## src/rtl/regfile_wb_sched_pkg.sv

```systemverilog
// Shared definitions for the register-file writeback scheduler.
// Holds the default geometry, the requester index map and the FSM state type.
package regfile_wb_sched_pkg;

  localparam int REG_WIDTH = 16;
  localparam int REG_DEPTH = 8;
  localparam int NREQ      = 3;

  // Requester slots on the req_* vectors
  localparam int ALU  = 0;
  localparam int LOAD = 1;
  localparam int LINK = 2;

  typedef enum logic [1:0] {
    ST_CLEAR = 2'd0,
    ST_RUN   = 2'd1,
    ST_DRAIN = 2'd2
  } state_t;

endpackage

```

## src/rtl/regfile_wb_sched_rr_arbiter.sv

```systemverilog
// Round-robin arbiter: picks the first asserted request starting one past
// the previously granted index, wrapping modulo N.
// Ports:
//   i_req   - request vector, one bit per requester
//   i_last  - index granted most recently
//   o_grant - one-hot grant (all zero when no request)
module rr_arbiter #(
  parameter  int N  = 3,
  localparam int IW = (N > 1) ? $clog2(N) : 1
) (
  input  logic [N-1:0]  i_req,
  input  logic [IW-1:0] i_last,
  output logic [N-1:0]  o_grant
);

  logic          w_found;
  logic [IW-1:0] w_idx;

  always_comb begin
    o_grant = '0;
    w_found = 1'b0;
    w_idx   = '0;
    for (int k = 1; k <= N; k++) begin
      w_idx = IW'((int'(i_last) + k) % N);
      if (!w_found && i_req[w_idx]) begin
        o_grant[w_idx] = 1'b1;
        w_found        = 1'b1;
      end
    end
  end

endmodule

```

## src/rtl/regfile_wb_sched.sv

```systemverilog
// Writeback scheduler for a small register file. Each requester (ALU, load,
// link) hands off one write into its own one-entry buffer; buffered writes are
// issued one per cycle on a registered write port, round-robin, except that
// writes to the same register always leave in acceptance order. A clear
// request drains the buffers and then zeroes every register.
// Ports:
//   clk, rst            - clock, synchronous active-high reset
//   req_valid/req_ready - per-requester handshake
//   req_sel/req_data    - per-requester destination register and data
//   clr_req             - pulse: clear the whole register file
//   wr_en/wr_sel/wr_data- registered register-file write port
//   busy                - high whenever not in RUN
//
// state    | meaning
// ---------+-------------------------------------------------------------
// ST_CLEAR | writing zero to registers 0..7, then one idle cycle
// ST_RUN   | accepting and issuing writes
// ST_DRAIN | clear pending: no new writes, issue what is buffered
module regfile_wb_sched #(
  parameter  int REG_WIDTH = regfile_wb_sched_pkg::REG_WIDTH,
  parameter  int REG_DEPTH = regfile_wb_sched_pkg::REG_DEPTH,
  parameter  int NREQ      = regfile_wb_sched_pkg::NREQ,
  localparam int SEL_W     = $clog2(REG_DEPTH)
) (
  input  logic                      clk,
  input  logic                      rst,
  input  logic [NREQ-1:0]           req_valid,
  output logic [NREQ-1:0]           req_ready,
  input  logic [NREQ*SEL_W-1:0]     req_sel,
  input  logic [NREQ*REG_WIDTH-1:0] req_data,
  input  logic                      clr_req,
  output logic                      wr_en,
  output logic [SEL_W-1:0]          wr_sel,
  output logic [REG_WIDTH-1:0]      wr_data,
  output logic                      busy
);

  import regfile_wb_sched_pkg::*;

  localparam int IW = (NREQ > 1) ? $clog2(NREQ) : 1;

  state_t                r_state, w_state_nxt;
  logic [SEL_W-1:0]      r_cnt;
  logic                  r_clr_last;
  logic [NREQ-1:0]       r_full;
  logic [SEL_W-1:0]      r_bsel  [NREQ];
  logic [REG_WIDTH-1:0]  r_bdata [NREQ];
  // r_older[i][j]: entry i was accepted strictly before entry j
  logic [NREQ-1:0]       r_older [NREQ];
  logic [IW-1:0]         r_last;
  logic                  r_wr_en;
  logic [SEL_W-1:0]      r_wr_sel;
  logic [REG_WIDTH-1:0]  r_wr_data;

  logic [NREQ-1:0]       w_elig, w_grant, w_ready, w_take;
  logic [IW-1:0]         w_gidx;
  logic [SEL_W-1:0]      w_gsel;
  logic [REG_WIDTH-1:0]  w_gdata;

  // A full buffer may only compete if no other full buffer targets the same
  // register while being older (or equally old with a lower index).
  always_comb begin
    w_elig = r_full;
    for (int i = 0; i < NREQ; i++) begin
      for (int j = 0; j < NREQ; j++) begin
        if (i != j && r_full[i] && r_full[j] && r_bsel[i] == r_bsel[j] &&
            (r_older[j][i] || (!r_older[i][j] && j < i)))
          w_elig[i] = 1'b0;
      end
    end
  end

  rr_arbiter #(.N(NREQ)) u_arb (
    .i_req   (w_elig),
    .i_last  (r_last),
    .o_grant (w_grant)
  );

  always_comb begin
    w_gidx  = '0;
    w_gsel  = '0;
    w_gdata = '0;
    for (int i = 0; i < NREQ; i++) begin
      if (w_grant[i]) begin
        w_gidx  = IW'(i);
        w_gsel  = r_bsel[i];
        w_gdata = r_bdata[i];
      end
    end
  end

  assign w_ready = {NREQ{r_state == ST_RUN}} & (~r_full | w_grant);
  assign w_take  = req_valid & w_ready;

  always_comb begin
    w_state_nxt = r_state;
    unique case (r_state)
      ST_CLEAR: if (r_clr_last) w_state_nxt = ST_RUN;
      ST_RUN:   if (clr_req) w_state_nxt = ST_DRAIN;
      // leave as soon as the last buffered write is being issued
      ST_DRAIN: if ((r_full & ~w_grant) == '0) w_state_nxt = ST_CLEAR;
      default:  w_state_nxt = ST_CLEAR;
    endcase
  end

  always_ff @(posedge clk) begin
    if (rst) begin
      r_state    <= ST_CLEAR;
      r_cnt      <= '0;
      r_clr_last <= 1'b0;
      r_full     <= '0;
      r_last     <= IW'(NREQ - 1);
      r_wr_en    <= 1'b0;
      r_wr_sel   <= '0;
      r_wr_data  <= '0;
    end else begin
      r_state <= w_state_nxt;
      r_full  <= (r_full & ~w_grant) | w_take;
      r_wr_en <= 1'b0;
      if (r_state == ST_CLEAR) begin
        // the idle cycle after the last zero-write keeps busy high while
        // that write is still on the port
        if (r_clr_last) begin
          r_clr_last <= 1'b0;
        end else begin
          r_wr_en    <= 1'b1;
          r_wr_sel   <= r_cnt;
          r_wr_data  <= '0;
          r_cnt      <= r_cnt + SEL_W'(1);
          r_clr_last <= (r_cnt == SEL_W'(REG_DEPTH - 1));
        end
      end else begin
        r_cnt <= '0;
        if (|w_grant) begin
          r_wr_en   <= 1'b1;
          r_wr_sel  <= w_gsel;
          r_wr_data <= w_gdata;
          r_last    <= w_gidx;
        end
      end
    end
  end

  // Buffer payload and relative age; only meaningful while the entries are full.
  always_ff @(posedge clk) begin
    for (int i = 0; i < NREQ; i++) begin
      if (w_take[i]) begin
        r_bsel[i]  <= req_sel[i*SEL_W +: SEL_W];
        r_bdata[i] <= req_data[i*REG_WIDTH +: REG_WIDTH];
      end
      for (int j = 0; j < NREQ; j++) begin
        if (w_take[i])
          r_older[i][j] <= 1'b0;
        else if (w_take[j])
          r_older[i][j] <= r_full[i] & ~w_grant[i];
      end
    end
  end

  assign req_ready = w_ready;
  assign wr_en     = r_wr_en;
  assign wr_sel    = r_wr_sel;
  assign wr_data   = r_wr_data;
  assign busy      = (r_state != ST_RUN);

endmodule

```

## config.mk

```make
export PLATFORM = ihp-sg13g2
export DESIGN_NAME = regfile_wb_sched
export DESIGN_NICKNAME = d
export VERILOG_FILES = /design/src/rtl/regfile_wb_sched_pkg.sv /design/src/rtl/regfile_wb_sched_rr_arbiter.sv /design/src/rtl/regfile_wb_sched.sv
export SDC_FILE = /design/constraint.sdc
export NUM_CORES = 1
export LEC_CHECK = 0
export ABC_AREA = 1
export BUFFER_PORTS_ARGS = -buffer_cell sg13g2_buf_1
export CAP_MARGIN = 20
export CORE_ASPECT_RATIO = 1.4
export CORE_MARGIN = 35
export CORE_UTILIZATION = 40
export DETAILED_ROUTE_END_ITERATION = 10
export MAX_ROUTING_LAYER = Metal4
export PLACE_DENSITY = 0.63
export REMOVE_ABC_BUFFERS = 1
export SLEW_MARGIN = 20
export SYNTH_ARGS = -nofsm -noshare
export SYNTH_HDL_FRONTEND = slang
export SYNTH_SLANG_ARGS = --single-unit
```

## constraint.sdc

```tcl
create_clock -name clk -period 2.2 [get_ports clk]
set_input_delay 0 -clock clk [delete_from_list [all_inputs] [get_ports clk]]
set_output_delay 0 -clock clk [all_outputs]
set_load 0.02 [all_outputs]
```

# [After elaboration in Yosys (flattened, before gate mapping)]
# Memories as Yosys holds them, arrays and structs flattened.
# Index checks and enable logic that the tools add are counted.
[word_totals] regBits=31 ram_bits=66 in_bits=63 out_inout_bits=24 mem_count=3
[memory_table] name="r_bdata" words=3 word_bits=16 rd=3 rd_ports_with_merged_regs=0 write_ports=3 line_no="regfile_wb_sched.sv:47" source="logic [REG_WIDTH-1:0] r_bdata [NREQ];"
[memory_table] name="r_bsel" words=3 word_bits=3 rd=3 rd_ports_with_merged_regs=0 write_ports=3 line_no="regfile_wb_sched.sv:46" source="logic [SEL_W-1:0] r_bsel [NREQ];"
[memory_table] name="r_older" words=3 word_bits=3 rd=3 rd_ports_with_merged_regs=0 write_ports=3 line_no="regfile_wb_sched.sv:49" source="logic [NREQ-1:0] r_older [NREQ];"
[op_classes] n_addsub=4 n_div=3 magnitude_cmp=6 n_eq_ne=14 n_mux=69 n_bitwise=22 reduce_logical=36
[ops] cell="modulo 32 x 3 -> 32 bit (second input constant)" count=3
[ops] cell="2-to-1 mux 16 bit" count=6
[ops] cell="2-to-1 mux 1 bit" count=43
[ops] cell="2-to-1 mux 3 bit" count=9
[ops] cell="logical AND 1 bit" count=20
[ops] cell="== test 3 bit" count=6
[ops] cell="bitwise OR 3 bit" count=4
[ops] cell="bitwise AND 3 bit" count=3
[ops] cell="less-than comparator 2 x 3 -> 1 bit (second input constant)" count=3
[ops] cell="2-to-1 mux 2 bit" count=4
[ops] cell="inequality test 2 bit (second input constant)" count=4
[ops] cell="adder 2 x 2 -> 3 bit (second input constant)" count=2
[ops] cell="binary-select mux 1 bit (select 2 bit)" count=3
[ops] cell="demux 1 bit (select 2 bit)" count=3
[ops] cell=">= comparator 2 x 1 -> 1 bit (second input constant)" count=3
[ops] cell="NOT 3 bit" count=2
[ops] cell="bitwise OR 1 bit" count=6
[ops] cell="case mux 2 bit (3 select lines)" count=1
[ops] cell="zero test 1 bit" count=5
[ops] cell="NOT 1 bit" count=4
[ops] cell="AND reduction 2 bit" count=2
[ops] cell="adder 2 x 1 -> 3 bit (second input constant)" count=1
[ops] cell="adder 3 x 1 -> 3 bit (second input constant)" count=1
[ops] cell="bitwise AND 1 bit" count=3
[ops] cell="other kinds (11)" count=13

# [Depth between registers and ports, before layout]
# Gate-level depths: netlist of the first run.
# An unclocked memory read counts as a cell.
[depth] ltp_word=22 ltp_mapped=19

# [Modules after synthesis]
# A second synthesis of the first run with hierarchy kept.
[hier_totals] hier_cells=453 hier_area_um2=8234.9
[by_module_without_submodules] mod="regfile_wb_sched" n_inst=1 cells_per_inst=415 area_each_um2=7861.2 seq_area_each_um2=4604.9
[by_module_without_submodules] mod="rr_arbiter" n_inst=1 cells_per_inst=38 area_each_um2=373.8 seq_area_each_um2=0.0

# [Worst setup path after synthesis of the first run]
# Ideal clock, no wire load.
[synth_timing] path_kind="register -> register" from="memory r_bsel[0][7] (netlist name)" to="memory r_bdata[1][2] (netlist: r_bdata[0][18])" setup_ns=0.118 t_arrival_ns=1.531 setup_slack_ns=0.551 stages_incl_launch_ff=14 path_buffers=2 path_cell_list="dfrbpq_1 > xnor2_1 > nand2b_2 > nor2_2 > o21ai_1 > nand3_1 > nand3_1 > nor3_2 > nor2_2 > a21oi_2 > nand2_2 > buf_8 > buf_16 > mux2_1"
[synth_lines] element="start, declared" line_no="regfile_wb_sched.sv:46"
[synth_lines] element="end, declared" line_no="regfile_wb_sched.sv:47"

==> results of run 1 <==
-- area by class of cell --
| class | count | area, sq um | area share |
|---|---|---|---|
| timing repair buffer | 175 | 1813 | 0.1579 |
| clock buffer | 17 | 749.3 | 0.06530 |
| sequential | 94 | 4605 | 0.4013 |
| multi-input combinational | 332 | 3511 | 0.3059 |
| inverter | 19 | 105.2 | 0.009170 |
| clock inverter | 2 | 10.89 | 0.0009486 |
| tie | 94 | 682.2 | 0.05945 |
-- metrics by stage --
stage,worst slack (ps),hold WS (ps),area [sq um],util
after floorplan,359.2,49.90,8896,-
after global routing,0.7236,22.27,11480,0.5385
after global placement,198.7,190.5,9751,0.4576
after CTS,105.5,12.29,11460,0.5377
after detailed placement,106.5,192.3,9751,0.4576
final,177.1,27.96,11480,0.5385
-- power by group through the flow --
stage	logic [mW]	registers, mW	clock network (mW)
finish	0.289	2.62	1.59
global route	0.319	2.64	1.68
CTS	0.288	2.63	1.62
detailed placement	0.221	2.65	0
global placement	0.215	2.64	0
floorplan	0.161	2.62	0
-- worst reg2reg max path, stage delays in order (launching register included) --
cell and delay (ps):
sg13g2_dfrbpq_1 230, sg13g2_xnor2_1 130, sg13g2_nand2_2 80, sg13g2_nor2_2 80, sg13g2_o21ai_1 130, sg13g2_nand3_1 130, sg13g2_nand3_1 220, sg13g2_nor3_2 140
sg13g2_nor2_2 80, sg13g2_a21oi_2 90, sg13g2_nand2_2 220, sg13g2_buf_2 210, sg13g2_mux2_1 170
-- Yosys cell counts, types with 3 or more instances --
master	number	share of area
sg13g2_nor3_2	4	0.0074
sg13g2_xor2_1	3	0.0049
sg13g2_a21oi_1	21	0.022
sg13g2_mux2_2	7	0.016
sg13g2_inv_1	18	0.011
sg13g2_a21oi_2	7	0.012
sg13g2_nor2_1	17	0.014
sg13g2_nand3_1	66	0.068
sg13g2_nand2b_1	3	0.0031
sg13g2_nor3_1	4	0.0041
sg13g2_buf_8	9	0.024
sg13g2_buf_16	7	0.036
sg13g2_nand2_2	8	0.0099
sg13g2_nand2_1	100	0.082
sg13g2_mux2_1	50	0.10
sg13g2_dfrbpq_1	94	0.52
sg13g2_buf_1	5	0.0041
sg13g2_nor2b_1	10	0.010
sg13g2_xnor2_1	6	0.0099
sg13g2_o21ai_1	8	0.0082
sg13g2_nor2_2	10	0.012
-- cell families (layout without fill, tap and decap cells) --
family                    count (synthesis)  after routing  synth area share
muxes                                    57             57            0.1187
DFF                                      94             94            0.5223
xor gates and xnor gates                  9              9           0.01482
other                                     1             94         0.0008232
and+or+nand+nor                         229            229            0.2212
buffers and inverters                    42            213           0.07944
AOI/OAI and AO/OA                        37             37           0.04260
-- worst paths after layout --
kind | slack (ps) | endpoint | depth (start not counted)
max | 180 | r_bdata[0][15] | 12
min | 30 | r_bdata[0][36] | 3
min reg2reg | 310 | wr_data[2] | 2
max reg2reg | 180 | r_bdata[0][15] | 12
-- registers in the layout, summed over array words and instances (netlist names) --
signal / count
r_bdata: 48
r_bsel: 9
r_clr_last: 1
r_cnt: 3
r_full: 3
r_last: 2
r_older: 6
r_state: 2
wr_data: 16
wr_en: 1
wr_sel: 3
-- timing repair --
action / 4_1_cts / 5_1_grt
setup buffers: 0 / 1
endpoints found under the hold margin: 59 / 0
hold buffers: 58 / 0
resized for setup: 0 / 4
setup endpoints to repair: 0 / 33
-- routing by layer --
layer,wire length [um],track usage,share of wire,up-vias
Metal1,-,-,-,2078
Metal2,11010,0.1426,0.57,1703
Metal3,7698,0.07810,0.40,77
Metal4,498,0.002044,0.026,0
Metal5,0,-,0,-
-- layout by cell type (no fill, tap or decap), drive strengths merged --
master       Yosys  layout
and2             1       1
nand2b           5       5
nand3           66      66
dlygate4sd3      0      58
and3             1       1
nor2            27      27
tiehi            1      94
xor2             3       3
dfrbpq          94      94
buf             23     134
nor2b           12      12
xnor2            6       6
o21ai            8       8
nand2          108     108
nand4            1       1
a21oi           28      28
inv             19      21
nor3             8       8
mux2            57      57
a22oi            1       1
==> impl_metrics.tcl, run 1 <==
set metrics [dict create \
    comb_power_share 0.064 \
    antenna_cells 0 \
    detail_route.first_pass.iterations 4 \
    tritoncts.num_buffers 17 \
    fanout_violations 1 \
    rsz_0062_raised_after_global_routing "false" \
    worstMarginPinSlew_ps 265.4 \
    drtIter0Drc 131 \
    number_of_non_filler_instances_in_the_completed_layout 733 \
    htreeDepth 4 \
    cells_after_synthesis 469 \
    sw_frac_of_total 0.1498 \
    yosysSeqAreaShare 0.5223 \
    achievable-frequency_mhz 494.3 \
    die-height_um 245.7 \
    worst_path_dominant_cell_family "simple AND/OR/NAND/NOR gates" \
    critPathMaxStageDelay_ps 230 \
    clock-sinks 94 \
    finish.net_count 796 \
    violations "max-fanout violations" \
    core_area_sq_um 21310 \
    cp_max_fo 8 \
    worst-endpoint-required_ps 2380 \
    hpwl_um 15560 \
    pin_count_of_the_biggest_net_entering_global_routing 17 \
    p_leak_nw 686.7 \
    synth.ff_latch_count 94 \
    clk_path_buf_depth 2 \
    timing.setup.critical_path_class "reg -> reg" \
    worstHoldStart "req_valid[2]" \
    boundaryPins 87 \
    rows 45 \
    synth_warnings 3 \
    drt-total-wl_um 19210 \
    run_status "finished, violations left" \
    syn_avg_cell_area_sq_um 18.80 \
    synthToLayoutAreaGrowth_pct 30.17 \
    total_power_mw 4.502 \
    timing.final.setup_violations 0 \
    fin_crit_sh 0.9195 \
    initial_core_util 0.4137 \
    fp.dieW_um 195.5 \
    first_pass_grt_wire_length_um 29300 \
    routed_wire_length_per_instance_um 26.21 \
    worst_setup_path_start_kind "flip-flop" \
    postRouteAntennaNets 0 \
    port_buffers 86 \
    maxSlewViolCount 0 \
    share_of_total_power_in_the_clock_network 0.353 \
    buffers_and_inverters_on_the_worst_path 1 \
    ys.flop_type "sg13g2_dfrbpq_1" \
    num_vias 3858 \
    synth.cell_area_sq_um 8816 \
    first_global_vias 4173 \
    sequentialPowerShare 0.583 \
    clk_pin_slew_ps 30 \
    clk_latency_ps 300 \
    critical_path.endpoint_type "flip-flop" \
    power_report.internal_total_mw 3.827 \
    die_area_sq_um 48020 \
    fill_cells 1186 \
    hold_viol_final 0 \
    fin_worst_skew_ps 5.834 \
    well_tap_count 0 \
    worst_ep_arrival_time_ps 2200 \
    clock-root-buffer "sg13g2_buf_8" \
    antenna_found_initial 0 \
    crit_path_top_delay_cell "sg13g2_dfrbpq_1" \
    final_layout_size_suffix_gt1_frac 0.09413 \
    startpoint_of_the_most_critical_setup_path "r_bsel[0][2]" \
    synth.distinct_cells 30 \
    power.density_cell_area_nw_per_um2 392.3 \
    holdCritPathClass "in -> reg" \
    place.detailed.instances 655 \
    overflow 0 \
    place_congestion 0.6507 \
    ir_drop_uv 6486 \
    r2r_start "r_bsel[0][2]" \
    max_cap_violation_count 0 \
    post-route-drc-count 0 \
    worst_slew_margin_rel 0.8942 \
    totalNegativeSetupSlack_ps 0 \
    netSwitchingPower_mw 0.6746 \
    final_period_minus_worst_setup_slack_ps 2023 \
    via_per_inst 5.263 \
    grtUsageTotal 0.07454 \
    path_cells "xnor2_1, nand2_2, nor2_2, o21ai_1, nand3_1, nand3_1, nor3_2, nor2_2, a21oi_2, nand2_2, buf_2, mux2_1" \
    cts_tree "built" \
]
No activity file was read; power rests on OpenSTA's default activity.
==> run 2: changes to the inputs <==
--- a/config.mk
+++ b/config.mk
@@ -18,4 +18,5 @@
 export SLEW_MARGIN = 20
 export SYNTH_ARGS = -nofsm -noshare
 export SYNTH_HDL_FRONTEND = slang
+export SYNTH_HIERARCHICAL = 1
 export SYNTH_SLANG_ARGS = --single-unit
==> impl_metrics.tcl, run 2 <==
set metrics [dict create \
    run_status "finished, violations left" \
    violations "max-fanout violations" \
    post-route-drc-count 0 \
    clk_pin_slew_ps 30 \
    syn_avg_cell_area_sq_um 18.18 \
    synthToLayoutAreaGrowth_pct 38.31 \
    worst_slew_margin_rel 0.9142 \
    post-route-cell-area_sq_um 11390 \
    max_cap_violation_count 0 \
    fin_worst_hold_slack_ps 3.329 \
    drtIter0Drc 160 \
    wl_metal2_um 10570 \
    hpwl_um 14930 \
    ir_drop_uv 6118 \
    synth_area_leaders "sg13g2_dfrbpq_1 56%, sg13g2_mux2_1 11%, sg13g2_nand2_1 8.1%" \
    clock-root-buffer "sg13g2_buf_8" \
    first_pass_grt_wire_length_um 27930 \
    die_area_sq_um 45860 \
    layout.cells.most_common "sg13g2_buf_1" \
    hold_viol_final 0 \
    synth.distinct_cells 31 \
    place_ws_ps 16.34 \
    fanout_violations 1 \
    flip_flop_count_of_the_largest_register_after_layout 48 \
    wl_metal4_um 640 \
    place_congestion 0.6704 \
    num_vias 3799 \
    power.density_cell_area_nw_per_um2 369.1 \
    holdCritPathClass "in -> reg" \
    number_of_non_filler_instances_in_the_completed_layout 727 \
    metal3RoutedLength_um 7489 \
    mostFrequentLayoutCells "106 x sg13g2_buf_1, 94 x sg13g2_dfrbpq_1, 94 x sg13g2_tiehi, 86 x sg13g2_nand2_1, 61 x sg13g2_dlygate4sd3_1" \
    via_per_inst 5.226 \
    port_buffers 86 \
    critical_path.endpoint_type "flip-flop" \
    top_register "r_bdata" \
    cp_max_fo 4 \
    detail_route.first_pass.iterations 4 \
    worstMarginPinSlew_ps 215.2 \
    antenna_cells 0 \
    ys.flop_type "sg13g2_dfrbpq_1" \
    postLayoutCoreUtil 0.5662 \
    worst_setup_path_start_kind "flip-flop" \
    antenna_found_initial 0 \
    htreeDepth 4 \
    r2r_start "r_bsel[0][8]" \
    final_layout_size_suffix_gt1_frac 0.08116 \
    maxSlewViolCount 0 \
    die-height_um 239.8 \
    cells_after_synthesis 453 \
    boundaryPins 87 \
    clock-sinks 94 \
    fin_crit_sh 0.9510 \
    total_power_mw 4.205 \
    post_place_cell_area_sq_um 9549 \
    worst_ep_arrival_time_ps 2270 \
    p_leak_nw 621.9 \
    overflow 0 \
    tritoncts.num_buffers 17 \
    achievable-frequency_mhz 478.0 \
    final_period_minus_worst_setup_slack_ps 2092 \
    core_area_sq_um 20120 \
    timing.final.setup_violations 0 \
    routed_wire_length_per_instance_um 25.72 \
    fp.dieW_um 191.3 \
    startpoint_of_the_most_critical_setup_path "r_bsel[0][8]" \
    worstHoldStart "req_valid[2]" \
    fill_cells 1085 \
    finish.net_count 790 \
    rows 44 \
    clk_latency_ps 300 \
    grtUsageTotal 0.07546 \
    clk_path_buf_depth 2 \
    timing.setup.critical_path_class "reg -> reg" \
    worst-endpoint-required_ps 2370 \
    synthMostInstantiatedCell "sg13g2_dfrbpq_1" \
    yosysSeqAreaShare 0.5592 \
    commonest_cells_in_the_synthesized_netlist "94 x sg13g2_dfrbpq_1, 92 x sg13g2_nand2_1, 50 x sg13g2_mux2_1, 30 x sg13g2_nor2_1, 29 x sg13g2_inv_1" \
    synth.ff_latch_count 94 \
    cts_tree "built" \
    yosysTopAreaCellShare 0.5592 \
    fin_worst_skew_ps 11.83 \
    timing.final.ws_setup_ps 107.7 \
    well_tap_count 0 \
    first_global_vias 3966 \
    synth_warnings 6 \
    synth.cell_area_sq_um 8236 \
    initial_core_util 0.4094 \
    drt-total-wl_um 18700 \
    pin_count_of_the_biggest_net_entering_global_routing 17 \
    totalNegativeSetupSlack_ps 0 \
    place.detailed.instances 644 \
    yosysTopAreaCell "sg13g2_dfrbpq_1" \
    postRouteAntennaNets 0 \
]
[run 2: cell count changes after synthesis, moves of 5 or more]
cell / change
sg13g2_a21oi_1: +7
sg13g2_buf_2: +6
sg13g2_nor2_1: +13
sg13g2_buf_8: -5
sg13g2_buf_16: -6
sg13g2_inv_1: +11
sg13g2_nand2_1: -8
sg13g2_nand3_1: -47
sg13g2_o21ai_1: +15
sg13g2_nor2_2: -5
sg13g2_a22oi_1: +16
sg13g2_mux2_2: -7
[run 2: logic make-up after synthesis]
family,after synthesis,share of synthesized area
other,1,0.0008813
flip-flops,94,0.5592
multiplexers,50,0.1102
buffers and inverters,52,0.05817
AND/OR/NAND/NOR,175,0.1703
XOR/XNOR,9,0.01586
AO/OA/AOI/OAI,72,0.08541
[run 2: power by group]
group	total (mW)	internal [mW]	switching, mW
Clock	1.59	1.09	0.497
Combinational	0.194	0.118	0.0759
Sequential	2.42	2.39	0.0301
Total	4.20	3.60	0.603
[run 2: final cells by class]
class,instances,area [sq um],share of cell area
tie cells,94,682.2,0.05989
flip-flops and latches,94,4605,0.4043
inverters,33,194.1,0.01704
clock inverters,2,10.89,0.0009557
clock buffers,17,749.3,0.06579
multi-input cells,306,3173,0.2786
repair buffers,181,1976,0.1735
[run 2: critical path, cell delays in order, from the launching register on]
cell and delay [ps]:
sg13g2_dfrbpq_1 220, sg13g2_xor2_1 120, sg13g2_nor2_1 110, sg13g2_nand2_2 80, sg13g2_o21ai_1 100, sg13g2_nor2_1 80
sg13g2_nand3_1 70, sg13g2_nand2_1 100, sg13g2_nor2_2 120, sg13g2_nand2_2 70, sg13g2_nor2b_1 60, sg13g2_nor2b_1 40
sg13g2_nand2_1 40, sg13g2_inv_2 60, sg13g2_a21oi_2 90, sg13g2_nand2_2 120, sg13g2_nor2_1 70, sg13g2_a21oi_1 40
sg13g2_dlygate4sd3_1 390
[run 2: worst paths after layout]
check | end | slack (ps) | cells past startpoint
worst max-delay path | r_bsel[0][1] | 110 | 18
worst min-delay path | r_full[2] | 3 | 3
worst max register to register | r_bsel[0][1] | 110 | 18
worst min register to register | r_bdata[0][15] | 290 | 2
[run 2: repair_timing]
item,in CTS,in global routing
hold buffers,61,0
resized for setup,1,17
setup endpoints to repair,3,78
pin swaps,0,4
setup buffers,0,3
hold endpoints to repair,64,0
[run 2: per-layer routing]
layer / track usage / part of all wire / up-vias
Metal1: - / - / 2041
Metal2: 0.1435 / 0.57 / 1677
Metal3: 0.08000 / 0.40 / 81
Metal4: 0.001783 / 0.034 / 0
Metal5: - / 0 / -
==> run 3: changes to the inputs <==
--- a/config.mk
+++ b/config.mk
@@ -10,10 +10,10 @@
 export CAP_MARGIN = 20
 export CORE_ASPECT_RATIO = 1.4
 export CORE_MARGIN = 35
-export CORE_UTILIZATION = 40
+export CORE_UTILIZATION = 45
 export DETAILED_ROUTE_END_ITERATION = 10
 export MAX_ROUTING_LAYER = Metal4
-export PLACE_DENSITY = 0.63
+export PLACE_DENSITY = 0.7
 export REMOVE_ABC_BUFFERS = 1
 export SLEW_MARGIN = 20
 export SYNTH_ARGS = -nofsm -noshare
==> impl_metrics.tcl, run 3 (synthesis gave the netlist of run 2 again) <==
set metrics [dict create \
    run_status "finished, violations left" \
    violations "max-fanout violations" \
    synthToLayoutAreaGrowth_pct 37.43 \
    place_ws_ps 16.97 \
    holdCritPathClass "in -> reg" \
    boundaryPins 87 \
    first_pass_grt_wire_length_um 27680 \
    p_leak_nw 482.4 \
    worstMarginPinSlew_ps 175.2 \
    rows 41 \
    num_vias 3814 \
    htreeDepth 4 \
    die_area_sq_um 42410 \
    totalNegativeSetupSlack_ps 0 \
    final_layout_size_suffix_gt1_frac 0.08011 \
    layout.cells.most_common "sg13g2_buf_1" \
    power.density_cell_area_nw_per_um2 371.3 \
    mostFrequentLayoutCells "104 x sg13g2_buf_1, 94 x sg13g2_dfrbpq_1, 94 x sg13g2_tiehi, 86 x sg13g2_nand2_1, 60 x sg13g2_dlygate4sd3_1" \
    total_power_mw 4.203 \
    timing.final.ws_setup_ps 158.5 \
    achievable-frequency_mhz 489.8 \
    hold_viol_final 0 \
    core_area_sq_um 17700 \
    worst_ep_arrival_time_ps 2220 \
    cp_max_fo 8 \
    worst_slew_margin_rel 0.9301 \
    port_buffers 86 \
    postRouteAntennaNets 0 \
    maxSlewViolCount 0 \
    drt-total-wl_um 18420 \
    grtUsageTotal 0.08169 \
    power_report.internal_total_mw 3.599 \
    clk_latency_ps 300 \
    final_period_minus_worst_setup_slack_ps 2042 \
    finish.net_count 787 \
    clk_pin_slew_ps 30 \
    sequentialPowerShare 0.576 \
    ff_latch_area_sq_um 4605 \
    initial_core_util 0.4652 \
    place_congestion 0.6567 \
    first_global_vias 3993 \
    detail_route.first_pass.iterations 4 \
    top_register "r_bdata" \
    postLayoutCoreUtil 0.6393 \
    post-route-cell-area_sq_um 11320 \
    clk_path_buf_depth 2 \
    timing.final.setup_violations 0 \
    multiInputGateArea_sq_um 3170 \
    post-route-drc-count 0 \
    ir_drop_uv 6681 \
    well_tap_count 0 \
    worst_setup_path_start_kind "flip-flop" \
    hpwl_um 14450 \
    tritoncts.num_buffers 17 \
    pin_count_of_the_biggest_net_entering_global_routing 17 \
    timing.setup.critical_path_class "reg -> reg" \
    fanout_violations 1 \
    cts_tree "built" \
    antenna_cells 0 \
    via_per_inst 5.268 \
    worst-endpoint-required_ps 2380 \
    routed_wire_length_per_instance_um 25.45 \
    netSwitchingPower_mw 0.6035 \
    max_cap_violation_count 0 \
    sw_frac_of_total 0.1436 \
    comb_power_share 0.045 \
    fp.dieW_um 184.3 \
    fill_cells 870 \
    fin_worst_skew_ps 6.752 \
    clock-sinks 94 \
    flip_flop_count_of_the_largest_register_after_layout 48 \
    drtIter0Drc 191 \
    fin_crit_sh 0.9280 \
    share_of_total_power_in_the_clock_network 0.378 \
    post_place_cell_area_sq_um 9466 \
    antenna_found_initial 0 \
    clock-root-buffer "sg13g2_buf_8" \
    die-height_um 230.1 \
    critical_path.endpoint_type "flip-flop" \
    overflow 0 \
]
-- run 3: cell count changes in the layout (fill, tap and decap cells not counted) --
cell | previous run | this run
sg13g2_buf_2 | 7 | 8
sg13g2_buf_4 | 2 | 5
sg13g2_inv_2 | 5 | 4
sg13g2_nor2_1 | 28 | 29
sg13g2_inv_4 | 1 | 2
sg13g2_buf_8 | 6 | 2
sg13g2_dlygate4sd3_1 | 61 | 60
sg13g2_buf_1 | 106 | 104
sg13g2_nor2_2 | 7 | 6
-- run 3: worst max-delay path, cell delays in order (launching register included) --
cell	delay, ps
sg13g2_dfrbpq_1	210
sg13g2_xor2_1	120
sg13g2_nor2_1	100
sg13g2_nand4_1	140
sg13g2_nand2_1	70
sg13g2_nor2_1	50
sg13g2_inv_1	70
sg13g2_nor3_1	50
sg13g2_nor2_1	90
sg13g2_nand2_2	90
sg13g2_nor2_2	80
sg13g2_nand3_1	80
sg13g2_nand2_1	50
sg13g2_inv_1	90
sg13g2_nor3_2	150
sg13g2_buf_2	180
sg13g2_nand2_1	70
sg13g2_nor2b_1	90
sg13g2_nor2_1	60
sg13g2_nand2_1	50
sg13g2_nand2_1	40
-- run 3: stage by stage --
stage	hold slack [ps]	instances
floorplan	52.72	527
global placement	177.7	642
detailed placement	188.4	642
CTS	21.29	721
global route	48.99	724
finish	25.20	724
-- run 3: worst paths after layout --
check	startpoint	endpoint	slack, ps	depth (start not counted)
hold / removal	req_valid[0]	r_older[0][2]	30	4
hold reg to reg	r_bdata[0][14]	r_bdata[0][14]	290	2
setup reg to reg	r_bsel[0][3]	wr_sel[0]	160	20
setup / recovery	r_bsel[0][3]	wr_sel[0]	160	20
-- run 3: repair_timing --
action / in CTS / in global routing
hold endpoints to repair: 62 / 0
resized for setup: 0 / 26
setup endpoints to repair: 0 / 69
hold buffers: 60 / 0
setup buffers: 0 / 3
-- run 3: layout make-up --
type / count / area share
timing repair buffer: 178 / 0.1682
clock buffer: 17 / 0.06621
clock inverter: 2 / 0.0009618
inverter: 33 / 0.01747
sequential: 94 / 0.4069
tie: 94 / 0.06028
multi-input combinational: 306 / 0.2801
-- run 3: power groups by stage --
stage / Clock [mW] / Sequential (mW) / Combinational [mW]
after global placement: 0 / 2.44 / 0.116
after detailed placement: 0 / 2.44 / 0.119
final: 1.59 / 2.42 / 0.190
after global routing: 1.67 / 2.43 / 0.209
after floorplan: 0 / 2.43 / 0.0720
after CTS: 1.62 / 2.42 / 0.184
-- run 3: routing by layer --
layer	vias to the layer above	global-route usage	wire, um
Metal1	2035	-	-
Metal4	0	0.0003147	904
Metal2	1662	0.1597	10380
Metal5	-	-	0
Metal3	117	0.08428	7135
